**config.mk**
```make
export PLATFORM = ihp-sg13g2
export DESIGN_NAME = election_bonus_arbiter
export DESIGN_NICKNAME = d
export VERILOG_FILES = /design/src/rtl/election_bonus_arbiter.sv
export SDC_FILE = /design/constraint.sdc
export NUM_CORES = 1
export LEC_CHECK = 0
export CORE_UTILIZATION = 40
export CTS_CLUSTER_SIZE = 6
export DETAILED_ROUTE_END_ITERATION = 10
export DONT_BUFFER_PORTS = 1
export PLACE_DENSITY = 0.61
export SETUP_SLACK_MARGIN = 0.15
export SYNTH_ARGS = -nofsm -noshare
export SYNTH_HDL_FRONTEND = slang
export SYNTH_SLANG_ARGS = --single-unit
```
**constraint.sdc**
```tcl
create_clock -name clk -period 1 [get_ports clk]
set_input_delay 0.1 -clock clk [delete_from_list [all_inputs] [get_ports clk]]
set_output_delay 0.1 -clock clk [all_outputs]
set_load 0.02 [all_outputs]
```
**src/rtl/election_bonus_arbiter.sv**
```systemverilog
// Election-house scheduler plus round-robin bonus arbiter; optional bonusType rotation under BONUS_TYPE_ROTATE_EN.
// Latency: bonus pulse to bonusValid 2 cycles from IDLE; backpressure: offer held stable until bonusAck, counts saturate.
module election_bonus_arbiter #(
    parameter int OPEN_FRAMES    = 900,
    parameter int CLOSED_FRAMES  = 300,
    parameter int HOLDOFF_FRAMES = 2,
    parameter int MAX_PENDING    = 3
) (
    input  logic       clk,
    input  logic       resetN,
    input  logic       start_of_frame,
    input  logic       tank1Bonus,
    input  logic       tank2Bonus,
    input  logic       bonusAck,
    output logic       houseOpen,
    output logic       bonusValid,
    output logic       bonusTank,
    output logic [1:0] bonusType,
    output logic [1:0] pending1,
    output logic [1:0] pending2
);

    localparam int FMAX = (OPEN_FRAMES > CLOSED_FRAMES) ? OPEN_FRAMES : CLOSED_FRAMES;
    localparam int FW   = $clog2(FMAX + 1);
    localparam int HW   = $clog2(HOLDOFF_FRAMES + 2);

    localparam logic [FW-1:0] OPEN_LAST   = FW'(OPEN_FRAMES - 1);
    localparam logic [FW-1:0] CLOSED_LAST = FW'(CLOSED_FRAMES - 1);
    localparam logic [HW-1:0] HOLD_LAST   = HW'(HOLDOFF_FRAMES - 1);
    localparam logic [1:0]    MAX_P       = 2'(MAX_PENDING);

    localparam logic [0:0] H_OPEN   = 1'b0;
    localparam logic [0:0] H_CLOSED = 1'b1;

    localparam logic [1:0] A_IDLE    = 2'd0;
    localparam logic [1:0] A_OFFER   = 2'd1;
    localparam logic [1:0] A_HOLDOFF = 2'd2;

    logic [0:0]    house_state;
    logic [FW-1:0] frame_cnt;
    logic          frame_last;

    logic [1:0]    arb_state;
    logic [HW-1:0] hold_cnt;
    logic          last_served;
    logic          handshake;
    logic          pick;
    logic [1:0]    pending1_nxt;
    logic [1:0]    pending2_nxt;

    // House scheduler: houseOpen lags the state by one register stage.
    assign frame_last = (house_state == H_OPEN) ? (frame_cnt == OPEN_LAST)
                                                : (frame_cnt == CLOSED_LAST);

    always_ff @(posedge clk or negedge resetN) begin
        if (!resetN) begin
            house_state <= H_OPEN;
            frame_cnt   <= '0;
            houseOpen   <= 1'b0;
        end else begin
            houseOpen <= (house_state == H_OPEN);
            if (start_of_frame) begin
                if (frame_last) begin
                    house_state <= ~house_state;
                    frame_cnt   <= '0;
                end else begin
                    frame_cnt <= frame_cnt + 1'b1;
                end
            end
        end
    end

    // bonusValid is only ever high in OFFER, so the handshake implies OFFER.
    assign handshake = bonusValid & bonusAck;

    function automatic logic [1:0] pend_next(input logic [1:0] cur, input logic inc, input logic dec);
        logic [1:0] res;
        res = cur;
        if (inc && !dec && (cur != MAX_P))
            res = cur + 2'd1;
        else if (dec && !inc)
            res = cur - 2'd1;
        return res;
    endfunction

    always_comb begin
        pending1_nxt = pend_next(pending1, tank1Bonus & houseOpen, handshake & ~bonusTank);
        pending2_nxt = pend_next(pending2, tank2Bonus & houseOpen, handshake &  bonusTank);
    end

    always_ff @(posedge clk or negedge resetN) begin
        if (!resetN) begin
            pending1 <= 2'd0;
            pending2 <= 2'd0;
        end else begin
            pending1 <= pending1_nxt;
            pending2 <= pending2_nxt;
        end
    end

    // Tie goes to the tank not served last; otherwise whichever has a count.
    assign pick = ((|pending1) && (|pending2)) ? ~last_served : ~(|pending1);

    always_ff @(posedge clk or negedge resetN) begin
        if (!resetN) begin
            arb_state   <= A_IDLE;
            bonusValid  <= 1'b0;
            bonusTank   <= 1'b0;
            last_served <= 1'b1;
            hold_cnt    <= '0;
        end else begin
            case (arb_state)
                A_IDLE: begin
                    if ((|pending1) || (|pending2)) begin
                        bonusTank  <= pick;
                        bonusValid <= 1'b1;
                        arb_state  <= A_OFFER;
                    end
                end
                A_OFFER: begin
                    if (bonusAck) begin
                        bonusValid  <= 1'b0;
                        last_served <= bonusTank;
                        hold_cnt    <= '0;
                        arb_state   <= A_HOLDOFF;
                    end
                end
                A_HOLDOFF: begin
                    if (HOLDOFF_FRAMES == 0) begin
                        arb_state <= A_IDLE;
                    end else if (start_of_frame) begin
                        if (hold_cnt == HOLD_LAST)
                            arb_state <= A_IDLE;
                        else
                            hold_cnt <= hold_cnt + 1'b1;
                    end
                end
                default: arb_state <= A_IDLE;
            endcase
        end
    end

`ifdef BONUS_TYPE_ROTATE_EN
    logic [1:0] type_q;

    always_ff @(posedge clk or negedge resetN) begin
        if (!resetN)
            type_q <= 2'd0;
        else if (handshake)
            type_q <= (type_q == 2'd2) ? 2'd0 : type_q + 2'd1;
    end

    assign bonusType = type_q;
`else
    assign bonusType = 2'd0;
`endif

endmodule

```
Word-level counts from Yosys, hierarchy flattened
Cells that the tools add are included.
Widths: inputs -> output; s select.
{"block": "word_totals", "reg_bits": 23, "in_bits": 6, "out_inout_bits": 9, "wordCells": 81}
{"block": "op_classes", "n_addsub": 6, "n_eq_ne": 12, "muxes": 19, "bitwise": 9, "n_reduce_logical": 25}
{"cell": "$mux 2", "count": 11}
{"cell": "$ne 2x2->1 const B", "count": 7}
{"cell": "$add 10x1->10 const B", "count": 1}
{"cell": "$eq 10x10->1 const B", "count": 1}
{"cell": "$eq 10x9->1 const B", "count": 1}
{"cell": "$mux 10", "count": 1}
{"cell": "$reduce_and 4->1", "count": 2}
{"cell": "$reduce_bool 2->1", "count": 4}
{"cell": "$logic_and 1x1->1", "count": 7}
{"cell": "$add 2x1->2 const B", "count": 3}
{"cell": "$pmux 2 s3", "count": 1}
{"cell": "$reduce_and 2->1", "count": 3}
{"cell": "$and 1x1->1", "count": 5}
{"cell": "$eq 2x1->1 const B", "count": 2}
{"cell": "$logic_not 1->1", "count": 4}
{"cell": "$mux 1", "count": 4}
{"cell": "$not 1->1", "count": 4}
{"cell": "$pmux 2 s2", "count": 1}
{"cell": "$reduce_or 2->1", "count": 2}
{"cell": "$sub 2x1->2 const B", "count": 2}
{"cell": "$reduce_and 3->1", "count": 1}
{"cell": "$eq 2x2->1 const B", "count": 1}
{"cell": "$logic_not 2->1", "count": 1}
{"cell": "$pmux 1 s2", "count": 1}
{"cell": "$logic_or 1x1->1", "count": 1}

Depth between registers and ports, before layout
{"block": "depth", "depth_word": 6, "ltp_mapped": 4, "depth_no_buf": 4}

Worst setup path after synthesis
Ideal clock, no wire load.
{"block": "synth_timing", "path_type": "register -> register", "from": "reg frame_cnt[0]", "to": "reg house_state", "t_arrival_ns": 0.736, "t_required_ns": 0.871, "setup_slack_ns": 0.135, "stages_incl_launch_ff": 5, "period_less_slack_ns": 0.865, "cell_sequence": "dfrbpq_1 > nand3_1 > or4_1 > a21oi_2 > xnor2_1"}
{"block": "synth_via", "elab_chain_len": 3, "word_cells_on_any_way": 4, "classes_between": "eq/ne (2); mux (1); reduce/logical (1)"}
{"item": "from (decl)", "line": "40", "source": "logic [FW-1:0] frame_cnt;"}
{"item": "from (signal assigned)", "line": "67", "source": "frame_cnt <= frame_cnt + 1'b1;"}
{"item": "$eq 10x10->1 or $eq 10x9->1 (tied branches)", "line": "52, 53"}
{"item": "$mux 1 (*)", "line": "52", "source": "assign frame_last = (house_state == H_OPEN) ? (frame_cnt == OPEN_LAST)"}
{"item": "$reduce_and 2->1 (no source line) (*)"}
{"item": "to (signal assigned)", "line": "64", "source": "house_state <= ~house_state;"}
{"item": "to (decl)", "line": "39", "source": "logic [0:0] house_state;"}
Every way passes the cells marked *; elsewhere a longest branch is shown, timed or not.
A chain may end at the register's enable or synchronous reset.

Worst setup path after layout
{"block": "layout_timing", "from": "reg frame_cnt[2]", "to": "reg frame_cnt[5]"}
{"block": "layout_via", "elab_chain_len": 3, "word_cells_on_any_way": 5, "classes_between": "add/sub (1); eq/ne (2); mux (2)"}
{"item": "branches (longest 2 deep; another with $add 10x1->10)"}
{"item": "$mux 10 (*)", "line": "63", "source": "if (frame_last) begin"}
Mark *: on every way between the ends.

==> results.md <==
- Die Wd: 105.6 µm
- Netlist cell types: 24
- Max VDD drop: 5.915 mV
- Syn Area/Cell: 17.36 µm²
- Reg-to-reg startpoint: frame_cnt[2]
- Top cell type by total area after synthesis: dfrbpq_1
- Pin count of the biggest net entering global routing: 24
- Minimum clock period: 0.8640 ns
- Reg2Reg Setup Slack: 0.14 ns
- Fmax: 1157 MHz
- Layout Nets: 154
- Final ANT Viol Nets: 0
- Max-cap violations: 0
- CTS Buffer Depth: 2
- Die Height: 105.6 µm
- Sequential share of the synthesized area: 56.45%
- PortBufs: 0
- Pwr dens: 1173 nW/µm²
- Worst setup path endpoint: frame_cnt[5]
- Num ports: 15
- Power consumption: 2794 µW
- Initial antenna violation count: 0
- Routed wire length: 3485 µm
- Crit path DAT: 0.94 ns
- Setup violators final: 0
- DP Worst Slack: 0.04965 ns
- Crit end category: register
- Metal4 Wirelength: 38 µm
- Root Driver: buf_4
- Mapped Cells: 115
- DR iter-0 viols: 38
- Clock Latency Late Sink: 0.19 ns
- Vias in the first global route: 888
- Detailed placement HPWL: 2192 µm
- Mapped cell area: 1996 µm²
- Initial Util: 41.86%
- Most frequent cells in the layout: buf_1, dfrbpq_1, inv_1, nand2_1
- Number of synthesized register bits: 23
- Vias: 888
- Ranking of synthesized cells by area: dfrbpq_1, xnor2_1, nor2_1, a21oi_1, nand2_1
- Commonest non-fill, non-tap cell in the layout: buf_1
- PnR worst setup slack: 0.1360 ns
- Setup TNS: 0 ns
- N_taps: 0
- Worst-Margin Slew: 0.1967 ns
- First-pass GRT wire length: 5508 µm
- RSZ-0062 raised after global routing: yes
- Slew Limit Fails: 0
- CTS tree: done
- CP Data Required Time: 1.08 ns
- Wire length on Metal2: 1973 µm
- Routed length on Metal3: 1473 µm
- Max-fanout violation count: 0
- Vias per std cell: 5.960
- Hold Violations, Final: 0
- CTS Buf Count: 5
- Die area: 11,160 µm²
- YS warnings: 1
- Total clock sinks: 23
- CTS clk-pin slew, worst paths: 0.05 ns
- Status: completed
- Tcrit/Tclk final: 86.40%
- P&R area growth vs syn: 19.36%
- Total grt overflow: 0
- All-Layer GR Usage: 4.645%
- Setup Skew: 0.005627 ns
- Share of layout cells above drive strength 1: 19.46%
- # diodes: 0
- Gpl congestion: 0.4526
- Hold Path Class: input port to async pin
- FP Rows: 18
- Router iterations before antenna repair: 4
- Core Footprint: 4768 µm²
- FF-to-FF End: frame_cnt[5]
- Setup crit start kind: register
- Detailed-route wire length per cell: 23.39 µm
- Setup Crit Path Kind: register to register
- DRC violations left: 0
- CTS H-tree lvls: 2
- Largest fanout on the critical path: 6
- Max transition margin: 92.15%
- Start point of the critical path: frame_cnt[2]
- P_leak: 0.1596 µW
- R2R cell count: 5
- Share of the synthesized area in the top cell type: 56.45%
## Yosys cell counts
cell type / n
or4_1: 1
or2_1: 1
nand3b_1: 1
dfrbpq_1: 23
nor3_1: 5
xnor2_1: 8
tielo: 1
nand2_1: 10
and3_1: 2
a221oi_1: 1
inv_1: 8
nor4_1: 1
xor2_1: 3
a21o_1: 2
a21oi_1: 8
nor2b_1: 1
a21oi_2: 1
buf_1: 2
nand2b_1: 3
nand3_1: 6
o21ai_1: 8
and4_1: 1
nor2_1: 13
nand4_1: 5
## registers in the layout, indices dropped and copies added, names as in the netlist
signal,cells
pending1,2
frame_cnt,10
arb_state,2
house_state,1
last_served,1
bonusTank,1
bonusValid,1
pending2,2
houseOpen,1
hold_cnt,2
## critical path: stages (launching register included)
cell	delay [ns]
dfrbpq_2	0.21
or2_1	0.11
or4_1	0.20
a21oi_2	0.10
buf_8	0.11
nor2_2	0.03
## how the worst min path moves through the flow
stage	depth (start not counted)	endpoint
after floorplan	1	frame_cnt[0]
after global placement	1	frame_cnt[0]
after detailed placement	1	frame_cnt[0]
after CTS	0	frame_cnt[8]
after global routing	0	frame_cnt[3]
final	0	frame_cnt[6]
## per-layer routing
| metal | vias up | GRT usage, % | part of all wire [%] |
|---|---|---|---|
| Metal1 | 474 | - | - |
| Metal2 | 406 | 12.39 | 57 |
| Metal3 | 8 | 6.887 | 42 |
| Metal4 | 0 | 0 | 1.1 |
| Metal5 | - | 0 | 0 |
## where the power goes
group	internal [µW]	total (µW)	switching (µW)
Sequential	1630	1810	176
Combinational	267	573	306
Clock	210	412	202
Total	2110	2790	684
## final cells by class
type	instances	area, µm²
Clock inverter	1	5.443
Tie cell	2	14.52
Sequential cell	23	1141
Clock buffer	7	87.09
Inverter	8	43.55
Fill cell	280	2386
Multi-Input combinational cell	81	854.6
Timing Repair Buffer	27	235.9
## per-stage QoR
step / std cells / cell area, µm² / hold WS (ns) / util, %
after floorplan: 116 / 2005 / 0.1732 / -
after global placement: 120 / 2034 / 0.1815 / 42.66
after detailed placement: 120 / 2034 / 0.1833 / 42.66
after CTS: 139 / 2272 / 0.002694 / 47.64
after global routing: 149 / 2382 / 0.003379 / 49.96
final: 149 / 2382 / 0.003945 / 49.96
## logic make-up after synthesis
| family | synth area share [%] |
|---|---|
| XOR/XNOR | 8.000 |
| flip-flops | 56.45 |
| AND/OR/NAND/NOR | 22.27 |
| other | 0.3636 |
| buffers and inverters | 2.909 |
| AO/OA/AOI/OAI | 10.00 |
## timing repair
item,CTS,global route
setup buffers,10,9
endpoints found under the setup margin,9,12
gates resized for setup,11,8
pin swaps,8,14
hold buffers,1,1
endpoints found under the hold margin,1,5
(Power assumes the default switching activity.)
